### config.mk
export PLATFORM = asap7
export DESIGN_NAME = reg_rmw_seq
export DESIGN_NICKNAME = d
export VERILOG_FILES = /design/src/rtl/reg_rmw_seq_pkg.sv /design/src/rtl/reg_rmw_seq_alu.sv /design/src/rtl/reg_rmw_seq.sv
export SDC_FILE = /design/constraint.sdc
export NUM_CORES = 1
export LEC_CHECK = 0
export ABC_CLOCK_PERIOD_IN_PS = 380
export BUFFER_PORTS_ARGS = -buffer_cell BUFx2_ASAP7_75t_R
export CAP_MARGIN = 40
export CORE_MARGIN = 1.5
export CORE_UTILIZATION = 55
export CORNER = TC
export DETAILED_ROUTE_END_ITERATION = 16
export GPL_ROUTABILITY_DRIVEN = 0
export PLACE_DENSITY = 0.79
export SLEW_MARGIN = 40
export SYNTH_ARGS = -nofsm -noshare
export SYNTH_HDL_FRONTEND = slang
export SYNTH_SLANG_ARGS = --single-unit
### constraint.sdc
# times in ps, capacitances in fF
create_clock -name clock -period 380 [get_ports clock]
set_input_delay 57 -clock clock [delete_from_list [all_inputs] [get_ports clock]]
set_output_delay 57 -clock clock [all_outputs]
set_load 2 [all_outputs]
### src/rtl/reg_rmw_seq_pkg.sv
// Shared definitions for the read-modify-write sequencer: opcodes, FSM states
// and data-width constants.
package reg_rmw_seq_pkg;

    localparam int BIT_DATA = 8;
    localparam int OFF      = 0;

    typedef enum logic [2:0] {
        OP_ADD  = 3'd0,
        OP_SUB  = 3'd1,
        OP_AND  = 3'd2,
        OP_OR   = 3'd3,
        OP_XOR  = 3'd4,
        OP_SHL1 = 3'd5,
        OP_SHR1 = 3'd6,
        OP_MOVI = 3'd7
    } op_e;

    typedef enum logic [2:0] {
        ST_IDLE = 3'd0,
        ST_RD_A = 3'd1,
        ST_RD_B = 3'd2,
        ST_EXEC = 3'd3,
        ST_WB   = 3'd4
    } state_e;

endpackage

### src/rtl/reg_rmw_seq_alu.sv
// Combinational 8-op ALU used in the sequencer's EXEC cycle; carry reports
// carry-out, unsigned borrow or the bit shifted out, depending on the opcode.
module rmw_alu
    import reg_rmw_seq_pkg::*;
#(
    parameter int BIT = BIT_DATA
) (
    input  op_e            op,
    input  logic [BIT-1:0] a,
    input  logic [BIT-1:0] b,
    input  logic [BIT-1:0] imm,
    output logic [BIT-1:0] result,
    output logic           carry
);

    logic [BIT:0] ext_sum;
    logic [BIT:0] ext_diff;

    // The extra top bit of a zero-extended subtraction is the unsigned borrow.
    assign ext_sum  = {1'b0, a} + {1'b0, b};
    assign ext_diff = {1'b0, a} - {1'b0, b};

    always_comb begin
        result = '0;
        carry  = 1'b0;
        unique case (op)
            OP_ADD:  begin result = ext_sum[BIT-1:0];  carry = ext_sum[BIT];  end
            OP_SUB:  begin result = ext_diff[BIT-1:0]; carry = ext_diff[BIT]; end
            OP_AND:  result = a & b;
            OP_OR:   result = a | b;
            OP_XOR:  result = a ^ b;
            OP_SHL1: begin result = {a[BIT-2:0], 1'b0}; carry = a[BIT-1]; end
            OP_SHR1: begin result = {1'b0, a[BIT-1:1]}; carry = a[0];     end
            OP_MOVI: result = imm;
        endcase
    end

endmodule

### src/rtl/reg_rmw_seq.sv
// Read-modify-write sequencer driving a single-port register file with registered
// read data. Optional RMW_NOWB_EN adds req_nowb to suppress the write-back.
module reg_rmw_seq
    import reg_rmw_seq_pkg::*;
#(
    parameter int BIT = BIT_DATA,
    parameter int SZB = 4
) (
    input  logic           clock,
    input  logic           reset,
    input  logic           req_valid,
    output logic           req_ready,
    input  logic [2:0]     req_op,
    input  logic [SZB-1:0] req_rs_a,
    input  logic [SZB-1:0] req_rs_b,
    input  logic [SZB-1:0] req_rd,
    input  logic [BIT-1:0] req_imm,
`ifdef RMW_NOWB_EN
    input  logic           req_nowb,
`endif
    output logic           rf_we,
    output logic [SZB-1:0] rf_addr,
    output logic [BIT-1:0] rf_din,
    input  logic [BIT-1:0] rf_dout,
    output logic           done,
    output logic [BIT-1:0] result,
    output logic           flag_z,
    output logic           flag_c
);

    state_e         state_q, state_d;
    op_e            op_q, op_d;
    logic [SZB-1:0] rs_a_q, rs_a_d;
    logic [SZB-1:0] rs_b_q, rs_b_d;
    logic [SZB-1:0] rd_q, rd_d;
    logic [BIT-1:0] imm_q, imm_d;
    logic [BIT-1:0] opa_q, opa_d;
    logic [BIT-1:0] result_q, result_d;
    logic           flag_z_q, flag_z_d;
    logic           flag_c_q, flag_c_d;
    logic           wb_inhibit;

    logic [BIT-1:0] alu_result;
    logic           alu_carry;

`ifdef RMW_NOWB_EN
    logic nowb_q, nowb_d;

    always_comb begin
        nowb_d = nowb_q;
        if (state_q == ST_IDLE && req_valid)
            nowb_d = req_nowb;
    end

    always_ff @(posedge clock) begin
        if (reset) nowb_q <= 1'b0;
        else       nowb_q <= nowb_d;
    end

    assign wb_inhibit = nowb_q;
`else
    assign wb_inhibit = 1'b0;
`endif

    // B operand arrives on rf_dout during EXEC, A was captured a cycle earlier.
    rmw_alu #(.BIT(BIT)) u_alu (
        .op     (op_q),
        .a      (opa_q),
        .b      (rf_dout),
        .imm    (imm_q),
        .result (alu_result),
        .carry  (alu_carry)
    );

    always_comb begin
        state_d  = state_q;
        op_d     = op_q;
        rs_a_d   = rs_a_q;
        rs_b_d   = rs_b_q;
        rd_d     = rd_q;
        imm_d    = imm_q;
        opa_d    = opa_q;
        result_d = result_q;
        flag_z_d = flag_z_q;
        flag_c_d = flag_c_q;
        case (state_q)
            ST_IDLE: if (req_valid) begin
                op_d    = op_e'(req_op);
                rs_a_d  = req_rs_a;
                rs_b_d  = req_rs_b;
                rd_d    = req_rd;
                imm_d   = req_imm;
                state_d = ST_RD_A;
            end
            ST_RD_A: state_d = ST_RD_B;
            ST_RD_B: begin
                opa_d   = rf_dout;
                state_d = ST_EXEC;
            end
            ST_EXEC: begin
                result_d = alu_result;
                flag_z_d = (alu_result == '0);
                flag_c_d = alu_carry;
                state_d  = ST_WB;
            end
            ST_WB:   state_d = ST_IDLE;
            default: state_d = ST_IDLE;
        endcase
    end

    always_ff @(posedge clock) begin
        if (reset) begin
            state_q  <= ST_IDLE;
            op_q     <= OP_ADD;
            rs_a_q   <= '0;
            rs_b_q   <= '0;
            rd_q     <= '0;
            imm_q    <= '0;
            opa_q    <= '0;
            result_q <= '0;
            flag_z_q <= 1'b0;
            flag_c_q <= 1'b0;
        end else begin
            state_q  <= state_d;
            op_q     <= op_d;
            rs_a_q   <= rs_a_d;
            rs_b_q   <= rs_b_d;
            rd_q     <= rd_d;
            imm_q    <= imm_d;
            opa_q    <= opa_d;
            result_q <= result_d;
            flag_z_q <= flag_z_d;
            flag_c_q <= flag_c_d;
        end
    end

    // Reset gates the WB strobes combinationally so an abort in WB never writes.
    always_comb begin
        req_ready = 1'b0;
        rf_we     = 1'b0;
        rf_addr   = '0;
        rf_din    = '0;
        done      = 1'b0;
        case (state_q)
            ST_IDLE: req_ready = 1'b1;
            ST_RD_A: rf_addr = rs_a_q;
            ST_RD_B: rf_addr = rs_b_q;
            ST_EXEC: rf_addr = rs_b_q;
            ST_WB: begin
                rf_addr = rd_q;
                rf_din  = result_q;
                rf_we   = !reset && !wb_inhibit;
                done    = !reset;
            end
            default: ;
        endcase
    end

    assign result = result_q;
    assign flag_z = flag_z_q;
    assign flag_c = flag_c_q;

endmodule

Yosys cells after proc, flatten, opt, wreduce, memory -nomap -nowiden
Cells that the tools add are included.
Cells by class
  add/subtract/negate cells: 2
  equality and inequality tests: 12
  muxes and demuxes: 8
  bitwise gates (word level): 3
  reductions and logical operators: 6
Operator list (count)
  $pmux W8 S8: 1
  $eq A3 B3 Y1 const B: 5
  $eq A3 B2 Y1 const B: 4
  $pmux W3 S4: 1
  $pmux W4 S3: 1
  $add A8 B8 Y9: 1
  $sub A8 B8 Y9: 1
  $and A8 B8 Y8: 1
  $logic_not A8 Y1: 1
  $mux W8: 1
  $or A8 B8 Y8: 1
  $xor A8 B8 Y8: 1
  $eq A3 B1 Y1 const B: 2
  $logic_not A3 Y1: 2
  $pmux W1 S4: 1
  $mux W3: 1
  $mux W1: 2
  $ne A2 B2 Y1 const B: 1
  $reduce_and A2 Y1: 1
  $reduce_or A2 Y1: 1
  $logic_not A1 Y1: 1
Storage, ports and cells
  flip-flop bits (word level): 44
  input bits: 34
  output and inout bits: 25
  word-level logic and storage cells: 41

Logic depth before layout (Yosys ltp)
Gate-level depths: netlist of the first run.
  depth after elaboration: 3
  mapped depth: 11

Hierarchy
Synthesis of the first run repeated with hierarchy kept, for this count alone.
Second synthesis, totals
  cell total of the unflattened synthesis: 420
  area, all modules: 49.368 µm²
By module, submodules not included
  reg_rmw_seq: times used 1, cells each 217, area each 28.285 µm², seq. area each 12.830 µm²
  rmw_alu: times used 1, cells each 203, area each 21.083 µm², seq. area each 0.000 µm²

Worst setup path before layout of the first run
Ideal clock, no wire load.
  kind: register -> register
  start: register opa_q[0]
  end: register flag_z_q, in the netlist flag_z
  library setup time: 17.7 ps
  data arrival time: 331.9 ps
  required time: 362.3 ps
  slack: 30.4 ps
  stages on the path, launching flop included: 11
  cells stage by stage: DFFHQNx1 -> INVx1 -> AND2x2 -> FAx1 -> AND2x2 -> AO21x1 -> XOR2x2 -> OA211x2 -> AND4x1 -> AND5x1 -> AO21x2
Between the ends
  word-level cells in the longest chain between the ends: 3
Ends and longest elaborated chain
  from (decl): RTL line reg_rmw_seq.sv:37  | logic [BIT-1:0] opa_q, opa_d;
  from (signal assigned): RTL line reg_rmw_seq.sv:130  | opa_q <= opa_d;
  $sub A8 B8 Y9, or another cell as far along: RTL line reg_rmw_seq_alu.sv:21  | assign ext_diff = {1'b0, a} - {1'b0, b};
  $pmux W8 S8 (*): RTL line reg_rmw_seq_alu.sv:26  | unique case (op)
  $logic_not A8 Y1 (*): RTL line reg_rmw_seq.sv:102  | flag_z_d = (alu_result == '0);
  to (signal assigned): RTL line reg_rmw_seq.sv:132  | flag_z_q <= flag_z_d;
  to (decl): RTL line reg_rmw_seq.sv:39  | logic flag_z_q, flag_z_d;
Every way passes the cells marked *; elsewhere a longest branch is shown, timed or not.
A chain may end at the register's enable or synchronous reset.

Worst setup path in the final report of the first run
  start: register opa_q[1]
  end: register result_q[4], in the netlist result[4]
Between the ends
  word-level cells in the longest chain between the ends: 2
Ends and longest elaborated chain
  $sub A8 B8 Y9 or $add A8 B8 Y9 (tied branches): RTL line reg_rmw_seq_alu.sv:21, reg_rmw_seq_alu.sv:20
  $pmux W8 S8 (*): RTL line reg_rmw_seq_alu.sv:26
  to (signal assigned): RTL line reg_rmw_seq.sv:131  | result_q <= result_d;
  to (decl): RTL line reg_rmw_seq.sv:38  | logic [BIT-1:0] result_q, result_d;
Marked as above.

==> summary by stage, run 1 <==
Detailed routing
The number of nets still failing antenna checks after routing is 0. The detailed-route via count is 3762. For this block, the routed nets add up to 1050 um of wire. The number of violations reported at the end of detailed-routing iteration 0 is 90. Dividing the detail-routed wire length by the instance count gives 2.09 um. After detailed routing, the number of vias per cell comes to 7.46.

The number of detailed-routing iterations run before antenna repair is 4. The DRC violation count after routing is 0.

STA
The transition time at the pin with the least slew margin is 81.6 ps. The final count of pins violating max slew is 0. The final hold slack is 7.36 ps. Setup repair after global routing left no endpoint under its margin. The total count of hold-check failures in the final report is 0.

The final critical-path share of the clock period is 94.5%. The highest attainable clock frequency is 2780 MHz. On the final layout, the worst clock skew is 6.56 ps. For the final routed database, the setup TNS stands at 0 ps. The relative slew slack is 74.5%. Setup violations remaining at the end of the flow were counted as 0. The routed design could run at a clock period as short as 359 ps.

Pwr
The static leakage power is 46.5 nW. Of the total power, the clock network draws 17.0%. The power after layout is 419 uW. The sequential share of power is 41.0%. Combinational cells account for 42.0% of the total power.

The reported net switching power is 154 uW. IR analysis of the VDD net gives a maximum drop of 2.28 mV. Dividing total power by cell area gives a power density of 7970 mW/mm2. Cell internal power was estimated by the tool at 264 uW.

The switching share of power is 36.9%.

Synthesis
For this run, the number of Yosys warnings is 1. The sequential element share of the synthesized area is 27.2%. By area the synthesized netlist is led by DFFHQNx1_ASAP7_75t_R 27%, OA211x2_ASAP7_75t_R 12%, NAND2x1_ASAP7_75t_R 8.9%.

Synthesis handed over a netlist of 385 instances. The async set-or-reset flop fraction in the synthesized netlist is 0%. In this run, distinct cell masters in the synthesized netlist total 42. The biggest area consumer among synthesized cells is DFFHQNx1_ASAP7_75t_R. The mean instance size in the synthesized netlist is 0.123 um2.

In this run, synthesis produced a sequential element count of 44. The total nets after synthesis is 421. The most used flip-flop cell after synthesis is DFFHQNx1_ASAP7_75t_R.

Of the post-synthesis cell area, the dominant cell type holds 27.2%. The post-synthesis instance area is 47.2 um2.

Setup path
At the worst endpoint, the arrival time is 406 ps. The startpoint kind of the worst setup timing path is a flip-flop. STA classifies the critical path endpoint as a flip-flop. The required time at the worst-slack endpoint is 427 ps.

The maximum fanout along the worst path is 6. The kind of critical path is reg2reg.

Finish
The area added between synthesis and finish is 11.3%. The antenna diode instance count is 0. Summing all flip-flop and latch instances after layout gives 12.8 um2. The cell area after layout is 52.5 um2. Cells fill 63.8% of the core in the end. For this run, the post-layout net count is 473. Cells with a size suffix above 1 make up 44.5% of the layout.

The number of filler cells placed in the layout is 484. The area of combinational cells with multiple inputs is 29.6 um2.

Global route
The via count of the first global-routing pass is 3423. The largest net degree at the start of global routing is 31. The first-pass GRT wire length is 1660 um. Global routing consumed, over all layers together, 8.37% of the routing resources.

The total overflow left after global routing is 0.

Clocking
The number of sinks driven by the clock tree is 44. The H-tree was split into 2 levels. The clock tree from TritonCTS is built.

The tree is rooted in a BUFx2_ASAP7_75t_R. The total clock buffers created by CTS is 5. Post-CTS timing repair inserted 0 buffers for setup. Clock latency on the worst-skew pair, taken at its later pin, is 59 ps. No sink is reached through more buffers than the 2 on the longest clock path. The post-cts sizing count is 0. The clock slew seen by the registers of the worst setup and hold paths is 49 ps. The number of hold buffers added after CTS was 0.

Placed design
The area of placed instances is 51.9 um2. Buffers placed on the I/O ports in this run total 58. Summed over all nets, the half-perimeter wirelength after detailed placement is 813 um.

Die
The starting utilization of the core area is 57.4%. For this design the top-level I/O count stands at 59. The floorplan step defined a die boundary enclosing 150 um2. The height of the chip is 12.3 um.

The floorplan step defined a core boundary enclosing 82.3 um2. The die is 12.3 um wide. The initialized floorplan defines 33 standard-cell rows.

Worst hold path
The path class of the lowest-slack min-delay path is in2reg.

Flow run
The number of max-cap violations is 0.

Status
The run finished with clean final reports.
## cell type report
cell class                 instances  share of cell area [%]
multi-input combinational        271                    56.3
sequential                        44                    24.4
timing repair buffer              75                    10.9
tap                               66                    3.66
inverter                          40                    3.44
clock buffer                       6                   0.916
clock inverter                     2                   0.333
## registers in the layout, indices dropped and copies added (netlist names)
name and count:
imm_q 8, opa_q 8, result 8, rd_q 4
rs_a_q 4, rs_b_q 4, op_q 3, state_q 3
flag_c 1, flag_z 1
## through the flow
stage                     std cells  setup WS (ps)
after floorplan                 385           30.4
after global routing            504           15.1
final                           504           20.7
after detailed placement        496           26.2
after global placement          496           28.8
after CTS                       504           24.8
## cells by family after synthesis
kind of cell / after synthesis / share of synthesized area, %
AOI/OAI and AO/OA: 124 / 31.1
xor gates and xnor gates: 15 / 5.28
adders and majority gates: 12 / 3.68
buffers and inverters: 70 / 10.1
DFF: 44 / 27.2
and+or+nand+nor: 120 / 22.6
## routing by layer
layer	global-route usage, %	vias up	wire length, um
M2	18.8	1982	376
M3	17.2	278	520
M4	2.31	43	120
M5	2.05	0	34
M7	0	-	0
M1	-	1459	-
M6	0	0	0
## path summary, 6_finish.rpt
check / from / end / slack (ps) / depth (start not counted)
worst min register to register: result[1] / result[1] / 64 / 1
worst max register to register: opa_q[1] / result[4] / 21 / 10
worst max-delay path: opa_q[1] / result[4] / 21 / 10
worst min-delay path: reset / result[1] / 7 / 2
## cell usage in the layout, fill, tap and decap left out, types with 2 or more instances in the layout
master                Yosys  routed
NAND2x1_ASAP7_75t_R      48      48
OA222x2_ASAP7_75t_R       3       3
AO21x1_ASAP7_75t_R       28      28
AND3x1_ASAP7_75t_R       19      19
OAI21x1_ASAP7_75t_R       2       2
OA21x2_ASAP7_75t_R        5       5
OR3x1_ASAP7_75t_R        15      15
OA33x2_ASAP7_75t_R        2       2
OA22x2_ASAP7_75t_R        6       6
MAJx2_ASAP7_75t_R         9       9
XOR2x2_ASAP7_75t_R        5       5
AO221x1_ASAP7_75t_R       6       6
OR2x2_ASAP7_75t_R         4       4
DFFHQNx1_ASAP7_75t_R     44      44
BUFx2_ASAP7_75t_R        18      63
OAI22x1_ASAP7_75t_R       3       3
AOI21x1_ASAP7_75t_R       7       7
AO32x1_ASAP7_75t_R        2       2
FAx1_ASAP7_75t_R          2       2
XNOR2x2_ASAP7_75t_R       4       4
AND4x1_ASAP7_75t_R        3       3
AOI221x1_ASAP7_75t_R      2       2
INVx1_ASAP7_75t_R        38      38
INVx3_ASAP7_75t_R         2       3
NOR2x1_ASAP7_75t_R        9       9
XNOR2x1_ASAP7_75t_R       6       6
AND2x2_ASAP7_75t_R       17      17
BUFx3_ASAP7_75t_R         2      17
OR4x1_ASAP7_75t_R         3       3
AO22x1_ASAP7_75t_R        3       3
OA211x2_ASAP7_75t_R      50      50
## power groups by stage
| stage | Combinational (mW) | Sequential, mW | Clock, mW |
|---|---|---|---|
| finish | 0.176 | 0.172 | 0.0712 |
| floorplan | 0.155 | 0.174 | 0 |
| CTS | 0.175 | 0.172 | 0.0719 |
| global route | 0.183 | 0.173 | 0.0766 |
| detailed placement | 0.174 | 0.178 | 0 |
| global placement | 0.172 | 0.178 | 0 |
## cell usage after synthesis, types with 4 or more instances
library cell / number
BUFx2_ASAP7_75t_R: 18
DFFHQNx1_ASAP7_75t_R: 44
XOR2x2_ASAP7_75t_R: 5
AND3x1_ASAP7_75t_R: 19
AND2x2_ASAP7_75t_R: 17
AOI21x1_ASAP7_75t_R: 7
XNOR2x1_ASAP7_75t_R: 6
NOR2x1_ASAP7_75t_R: 9
OA22x2_ASAP7_75t_R: 6
AO21x1_ASAP7_75t_R: 28
OR2x2_ASAP7_75t_R: 4
XNOR2x2_ASAP7_75t_R: 4
OR3x1_ASAP7_75t_R: 15
MAJx2_ASAP7_75t_R: 9
AO221x1_ASAP7_75t_R: 6
OA211x2_ASAP7_75t_R: 50
INVx1_ASAP7_75t_R: 38
BUFx8_ASAP7_75t_R: 4
OA21x2_ASAP7_75t_R: 5
NAND2x1_ASAP7_75t_R: 48
## worst max-delay path, cell delays in order (launching register included)
cell and delay [ps]:
DFFHQNx1_ASAP7_75t_R 89, INVx3_ASAP7_75t_R 22, FAx1_ASAP7_75t_R 33, INVx1_ASAP7_75t_R 16
MAJx2_ASAP7_75t_R 32, MAJx2_ASAP7_75t_R 30, AND3x1_ASAP7_75t_R 18, OR3x1_ASAP7_75t_R 28
OA211x2_ASAP7_75t_R 38, NAND2x1_ASAP7_75t_R 12, OA211x2_ASAP7_75t_R 28
No activity file was read; power rests on OpenSTA's default activity.
==> run 2, diff against run 1 <==
- ABC_AREA: default -> 1
- PLACE_DENSITY: 0.79 -> 0.87
==> run 2 against run 1 <==
First-iteration DRC count shrank 2.2%. Cell area grew 10%. Sequential share of layout area fell by 2.2 points. Global-route usage is 0.51 points lower. Critical path depth shrank 6. Maximum frequency shrank 1.5%. Sequential power decreased by 5%. Via count rose by 4.7%. Sequential cell count unchanged. Total power down 8.0%. Setup slack lost 5.3 ps. Largest power group is now registers.
==> summary by stage, run 2 <==
Status
Run status: finished clean (unchanged).

Setup path
The nature of the critical path endpoint was an output pin (was flip-flop). The endpoint arrival time on the critical path is 308 ps (was 406 ps). The depth of the most critical reg-to-reg path was 10 (unchanged). The kind of critical path is reg2out (was reg2reg). The end of the worst register-to-register path is flag_z (was result[4]).

The flop-to-flop setup slack is 38 ps (was 21 ps). The launching element of the worst setup path is state_q[2] (was opa_q[1]). The startpoint kind of the worst setup timing path is a flip-flop (unchanged). The worst setup path endpoint is rf_addr[3] (was result[4]).

The launch instance of the worst register-to-register path is op_q[0] (was opa_q[1]). The maximum fanout along the worst path is 13 (was 6). The required time at the worst-slack endpoint is 323 ps (was 427 ps).

Worst hold path
The path class of the lowest-slack min-delay path is in2reg (unchanged).

Synthesis
The share of the synthesized area in the top cell type is 24.6% (was 27.2%). The most common cell in the synthesized netlist was NAND2x1_ASAP7_75t_R (was OA211x2_ASAP7_75t_R). The post-synthesis share of cell area spent on full adders, half adders and majority gates was 1.03% (was 3.68%).

The mean instance size in the synthesized netlist came to 0.117 um2 (was 0.123 um2). The fraction of the mapped netlist area in compound gates is 26.3% (was 31.1%). The number of unique standard cell types used by synthesis is 35 (was 42). The simple-gate portion of the synthesized area was 35.0% (was 22.6%).

Commonest cells post-synth: 72 x NAND2x1_ASAP7_75t_R, 62 x INVx1_ASAP7_75t_R, 44 x DFFHQNx1_ASAP7_75t_R (was 50 x OA211x2_ASAP7_75t_R, 48 x NAND2x1_ASAP7_75t_R, 44 x DFFHQNx1_ASAP7_75t_R). The number of flip-flops and latches in the synthesized netlist is 44 (unchanged). The synthesized instance count is 448 (was 385). The xor/xnor share of the synthesized area is 2.20% (was 5.28%).

The most frequently used flop master after synthesis is DFFHQNx1_ASAP7_75t_R (unchanged). Main area contributors after synthesis: DFFHQNx1_ASAP7_75t_R 25%, NAND2x1_ASAP7_75t_R 12%, OA211x2_ASAP7_75t_R 7.4% (was DFFHQNx1_ASAP7_75t_R 27%, OA211x2_ASAP7_75t_R 12%, NAND2x1_ASAP7_75t_R 8.9%). The total nets after synthesis was 484 (was 421).

The sequential element share of the synthesized area is 24.6% (was 27.2%). The async set-or-reset flop fraction in the synthesized netlist is 0% (unchanged). The post-synthesis instance area came to 52.3 um2 (was 47.2 um2). The total number of yosys warnings was 1 (unchanged).

The dominant combinational cell family by area after synthesis is simple AND/OR/NAND/NOR gates (was compound AO/OA/AOI/OAI gates). The biggest area consumer among synthesized cells is DFFHQNx1_ASAP7_75t_R (unchanged).

Pwr
The peak supply drop was 2.36 mV (was 2.28 mV). The static leakage power is 49.1 nW (was 46.5 nW). The power density relative to cell area came to 6670 mW/mm2 (was 7970 mW/mm2).

Clocking
The clock tree from TritonCTS is built (unchanged). The source-to-sink clock delay at the later pin of the worst-skew pair is 57 ps (was 59 ps). The H-tree depth came to 2 (unchanged).

The maximum buffer depth of the clock tree is 2 (unchanged). The number of buffers inserted by hold repair at cts is 0 (unchanged). The post-cts sizing count is 0 (unchanged).

The clock slew seen by the registers of the worst setup and hold paths is 46 ps (was 49 ps). The number of sinks driven by the clock tree was 44 (unchanged). The number of buffers inserted by post-CTS setup repair came to 0 (unchanged). The root buffer selected by CTS is BUFx2_ASAP7_75t_R (unchanged).

The total clock buffers created by CTS came to 5 (unchanged).

Global route
The via count of the first global-routing pass came to 3661 (was 3423). The all-layer global routing usage is 7.86% (was 8.37%). The first-pass GRT wire length is 1710 um (was 1660 um). The largest net degree at the start of global routing is 36 (was 31). The aggregate global routing overflow is 0 (unchanged).

Finish
The fraction of final layout cells with drive strength greater than 1 was 33.5% (was 44.5%). The final core utilization is 62.9% (was 63.8%). The number of standard cells in the layout, taps in and fillers out is 568 (was 504). The area added between synthesis and finish is 10.5% (was 11.3%). The antenna diode instance count is 0 (unchanged). Commonest cells after routing, fill and taps aside: 72 x NAND2x1_ASAP7_75t_R, 63 x BUFx2_ASAP7_75t_R, 62 x INVx1_ASAP7_75t_R, 44 x DFFHQNx1_ASAP7_75t_R, 34 x NOR2x1_ASAP7_75t_R (was 63 x BUFx2_ASAP7_75t_R, 50 x OA211x2_ASAP7_75t_R, 48 x NAND2x1_ASAP7_75t_R, 44 x DFFHQNx1_ASAP7_75t_R, 38 x INVx1_ASAP7_75t_R). The commonest non-fill, non-tap cell in the layout is NAND2x1_ASAP7_75t_R (was BUFx2_ASAP7_75t_R). The net count of the finished layout came to 533 (was 473).

STA
The total count of hold-check failures in the final report is 0 (unchanged). The transition time at the pin with the least slew margin is 133 ps (was 81.6 ps). The final critical-path share of the clock period came to 95.9% (was 94.5%).

The summed negative setup slack over all endpoints is 0 ps (unchanged). The relative slew slack is 58.3% (was 74.5%). The highest attainable clock frequency is 2740 MHz (was 2780 MHz). The minimum period implied by the final worst setup slack is 365 ps (was 359 ps).

The worst-case clock skew was 5.81 ps (was 6.56 ps). The count of final setup violators came to 0 (unchanged). RSZ-0062 raised after global routing: no (unchanged). The final count of pins violating max slew was 0 (unchanged).

Detailed routing
The vias per cell came to 6.93 (was 7.46). The final wirelength was 1060 um (was 1050 um). The number of detailed-routing iterations run before antenna repair is 3 (was 4). The detailed-route via count is 3938 (was 3762). The per-cell routed wire length is 1.86 um (was 2.09 um). The number of violations reported at the end of detailed-routing iteration 0 is 88 (was 90).

The DRC violation count after routing is 0 (unchanged). The number of nets still failing antenna checks after routing came to 0 (unchanged).

Die
The height of the chip is 12.7 um (was 12.3 um). The starting utilization of the core area was 56.9% (was 57.4%). The core box area is 91.9 um2 (was 82.3 um2). The number of rows created at floorplan is 35 (was 33).

The I/O pin count is 59 (unchanged). The overall die area came to 162 um2 (was 150 um2). The floorplan die width came to 12.7 um (was 12.3 um).

Flow run
The number of max-cap violations is 0 (unchanged).

Placed design
The number of placed instances with taps included is 560 (was 496). The count of input and output buffers is 58 (unchanged). The HPWL after detailed placement is 876 um (was 813 um).
## run 2: changes by cell type in the layout (fill, tap and decap cells not counted), sizes merged, moves of 8 or more
cell,before,now
AO21,29,10
AOI21,7,23
AOI22,1,9
BUF,81,73
INV,42,75
MAJ,10,1
NAND2,49,78
NAND3,0,17
NOR2,9,42
OA211,50,33
OAI21,2,17
OR3,15,0
## run 2: routing by layer
layer | up-vias | routed length, um | share of wire (%) | GRT usage [%]
M1 | 1561 | - | - | -
M5 | 0 | 36 | 3.4 | 1.99
M7 | - | 0 | 0 | 0
M4 | 45 | 102 | 9.7 | 2.30
M2 | 2094 | 387 | 37 | 17.3
M6 | 0 | 0 | 0 | 0
M3 | 238 | 529 | 50 | 16.5
## run 2: final cells by class
cell class | count | area (um2)
clock inverter | 2 | 0.175
clock buffer | 6 | 0.481
multi-input combinational | 306 | 33.7
inverter | 73 | 3.43
timing repair buffer | 67 | 5.07
fill | 488 | 34.1
sequential | 44 | 12.8
tap | 70 | 2.04
## run 2: cell families (layout without fill, tap and decap cells)
| kind of cell | Yosys count | after routing |
|---|---|---|
| AO/OA/AOI/OAI | 115 | 115 |
| XOR/XNOR | 7 | 7 |
| adder cells (fa/ha/maj) | 3 | 3 |
| buffers and inverters | 98 | 148 |
| flip-flops | 44 | 44 |
| AND/OR/NAND/NOR | 181 | 181 |
## run 2: how the worst min path moves through the flow
stage	from	endpoint	slack, ps	cells past startpoint
floorplan	result[2]	result[2]	56	1
global placement	result[2]	result[2]	60	1
detailed placement	result[2]	result[2]	60	1
CTS	reset	flag_z	10	2
global route	reset	flag_z	9	2
finish	reset	flag_z	10	2
## run 2: metrics by stage
stage	total power [mW]	setup slack, ps	hold slack [ps]	instance area (um2)
floorplan	0.300	50.3	56.5	52.3
global placement	0.318	32.5	59.7	57.1
detailed placement	0.321	27.6	59.9	57.1
CTS	0.386	20.9	9.72	57.8
global route	0.398	3.04	8.58	57.8
finish	0.385	15.4	10.4	57.8
## run 2: power breakdown
group	switching (mW)	internal, mW
clock	0.0488	0.0211
sequential	0.0125	0.152
combinational	0.0925	0.0585
## run 2: worst max-delay path, cell delays in order (launching register included)
cell and delay (ps):
DFFHQNx1_ASAP7_75t_R 89, INVx1_ASAP7_75t_R 32, AND3x1_ASAP7_75t_R 63, AO221x1_ASAP7_75t_R 42
BUFx2_ASAP7_75t_R 22
==> run 3, diff against run 2 <==
- PLACE_DENSITY: 0.87 -> 0.78
==> run 3 against run 2 <==
Combinational power barely moved. Clock power rose by 36%. Largest cell class unchanged. Critical path type unchanged. Critical endpoint unchanged. Core utilization rose by 0.37 points.
==> summary by stage, run 3 (synthesis results as in run 2) <==
Clocking
The maximum buffer depth of the clock tree was 2 (unchanged). The number of buffers inserted by post-CTS setup repair is 0 (unchanged). The H-tree depth is 2 (unchanged).

The total clock buffers created by CTS was 5 (unchanged). The source-to-sink clock delay at the later pin of the worst-skew pair came to 59 ps (was 57 ps). The clock slew seen by the registers of the worst setup and hold paths was 46 ps (about the same). The post-cts sizing count was 0 (unchanged). The clock tree from TritonCTS is built (unchanged). The root buffer selected by CTS is BUFx2_ASAP7_75t_R (unchanged). The number of sinks driven by the clock tree was 44 (unchanged). The number of buffers inserted by hold repair at cts is 0 (unchanged).

Status
Run status: finished clean (unchanged).

Setup path
The maximum fanout along the worst path was 13 (unchanged). The endpoint arrival time on the critical path is 299 ps (was 308 ps). The nature of the critical path endpoint is an output pin (unchanged).

The required time at the worst-slack endpoint is 323 ps (about the same). The end of the worst register-to-register path is flag_z (unchanged). The flop-to-flop setup slack came to 32 ps (was 38 ps).

The launch instance of the worst register-to-register path is op_q[0] (unchanged). The startpoint kind of the worst setup timing path is a flip-flop (unchanged). The depth of the most critical reg-to-reg path is 10 (unchanged). The kind of critical path is reg2out (unchanged).

STA
The worst-case clock skew is 6.57 ps (was 5.81 ps). The minimum period implied by the final worst setup slack is 356 ps (was 365 ps). The summed negative setup slack over all endpoints is 0 ps (unchanged). The transition time at the pin with the least slew margin is 138 ps (was 133 ps). The relative slew slack is 57.0% (was 58.3%). The total count of hold-check failures in the final report was 0 (unchanged). RSZ-0062 raised after global routing: no (unchanged). The highest attainable clock frequency came to 2810 MHz (was 2740 MHz). The final critical-path share of the clock period is 93.6% (was 95.9%). The final count of pins violating max slew is 0 (unchanged). The count of final setup violators is 0 (unchanged).

Placed design
The count of input and output buffers came to 58 (unchanged). The number of placed instances with taps included is 560 (unchanged). The HPWL after detailed placement was 878 um (was 876 um).

Detailed routing
The wire length the detailed router placed on M2 is 426 um (was 387 um). The per-cell routed wire length is 1.88 um (was 1.86 um). The routed wire length on M3 came to 535 um (was 529 um).

The DRC violation count after routing is 0 (unchanged). The detailed-route via count is 3873 (was 3938). The sum of M4 wire segment lengths after detailed routing is 83 um (was 102 um). The vias per cell is 6.82 (was 6.93).

The number of nets still failing antenna checks after routing is 0 (unchanged). The number of detailed-routing iterations run before antenna repair was 4 (was 3). The final wirelength is 1070 um (was 1060 um). The number of violations reported at the end of detailed-routing iteration 0 is 113 (was 88).

Die
The floorplan die width was 12.7 um (unchanged). The starting utilization of the core area is 56.9% (unchanged). The number of rows created at floorplan is 35 (unchanged). The core box area is 91.9 um2 (unchanged). The I/O pin count is 59 (unchanged). The overall die area is 162 um2 (unchanged). The height of the chip is 12.7 um (unchanged).

Finish
The fraction of final layout cells with drive strength greater than 1 is 33.5% (unchanged). The number of filler cells placed in the layout was 547 (was 488). The commonest non-fill, non-tap cell in the layout is NAND2x1_ASAP7_75t_R (unchanged).

The number of standard cells in the layout, taps in and fillers out is 568 (unchanged). The antenna diode instance count was 0 (unchanged). The area of combinational cells with multiple inputs is 33.7 um2 (unchanged).

The register area came to 12.8 um2 (unchanged). Commonest cells after routing, fill and taps aside: 72 x NAND2x1_ASAP7_75t_R, 63 x BUFx2_ASAP7_75t_R, 62 x INVx1_ASAP7_75t_R, 44 x DFFHQNx1_ASAP7_75t_R, 34 x NOR2x1_ASAP7_75t_R (unchanged). The net count of the finished layout is 533 (unchanged). The area added between synthesis and finish is 11.2% (was 10.5%).

Pwr
The static leakage power came to 49.7 nW (was 49.1 nW). The peak supply drop was 2.42 mV (was 2.36 mV). The power density relative to cell area is 7060 mW/mm2 (was 6670 mW/mm2). The power after layout is 410 uW (was 385 uW).

Flow run
The number of max-cap violations was 0 (unchanged).

Global route
The first-pass GRT wire length is 1730 um (was 1710 um). The via count of the first global-routing pass is 3684 (was 3661). The aggregate global routing overflow is 0 (unchanged).

The largest net degree at the start of global routing is 47 (was 36). The all-layer global routing usage is 8.00% (was 7.86%).

Worst hold path
The hold-critical path endpoint is flag_z (unchanged). The path class of the lowest-slack min-delay path is in2reg (unchanged). The hold path startpoint is reset (unchanged).

The number of cells on the worst hold path was 2 (unchanged).
## run 3: power by group
group / switching (mW) / total (mW) / internal (mW) / leakage, nW
logic: 0.0923 / 0.151 / 0.0585 / 38.6
registers: 0.0121 / 0.164 / 0.152 / 9.85
clock network: 0.0525 / 0.0951 / 0.0426 / 1.29
## run 3: cell type report
| cell class | count | share of cell area, % |
|---|---|---|
| multi-input combinational | 306 | 58.1 |
| clock buffer | 6 | 1.38 |
| inverter | 73 | 5.90 |
| sequential | 44 | 22.1 |
| timing repair buffer | 67 | 8.73 |
| clock inverter | 2 | 0.326 |
| tap | 70 | 3.51 |
## run 3: routing by layer
layer / global-route usage [%] / vias up / share of wire, %
M1: - / 1561 / -
M2: 18.6 / 2088 / 40
M3: 16.7 / 190 / 50
M7: 0 / - / 0
M6: 0 / 0 / 0
M4: 1.84 / 34 / 7.8
M5: 1.44 / 0 / 2.0
## run 3: worst max path at each step
stage	cells past startpoint	from	to	slack (ps)
global placement	15	rf_dout[0]	flag_z	32
CTS	4	state_q[2]	rf_addr[3]	25
global route	4	state_q[2]	rf_addr[3]	8
finish	4	state_q[2]	rf_addr[3]	24
floorplan	13	opa_q[1]	flag_z	50
detailed placement	15	rf_dout[0]	flag_z	24
## run 3: critical path: stages, from the launching register on
cell and delay, ps:
DFFHQNx1_ASAP7_75t_R 86, INVx1_ASAP7_75t_R 28, AND3x1_ASAP7_75t_R 61, AO221x1_ASAP7_75t_R 41, BUFx2_ASAP7_75t_R 22
## run 3: through the flow
stage	area (um2)	setup WS, ps	utilization, %	hold slack (ps)
floorplan	52.3	50.3	-	56.5
global placement	57.1	32.4	62.2	59.4
detailed placement	57.1	24.3	62.2	58.9
CTS	58.1	24.6	63.2	12.0
global route	58.1	7.84	63.2	10.8
finish	58.1	24.5	63.2	13.9
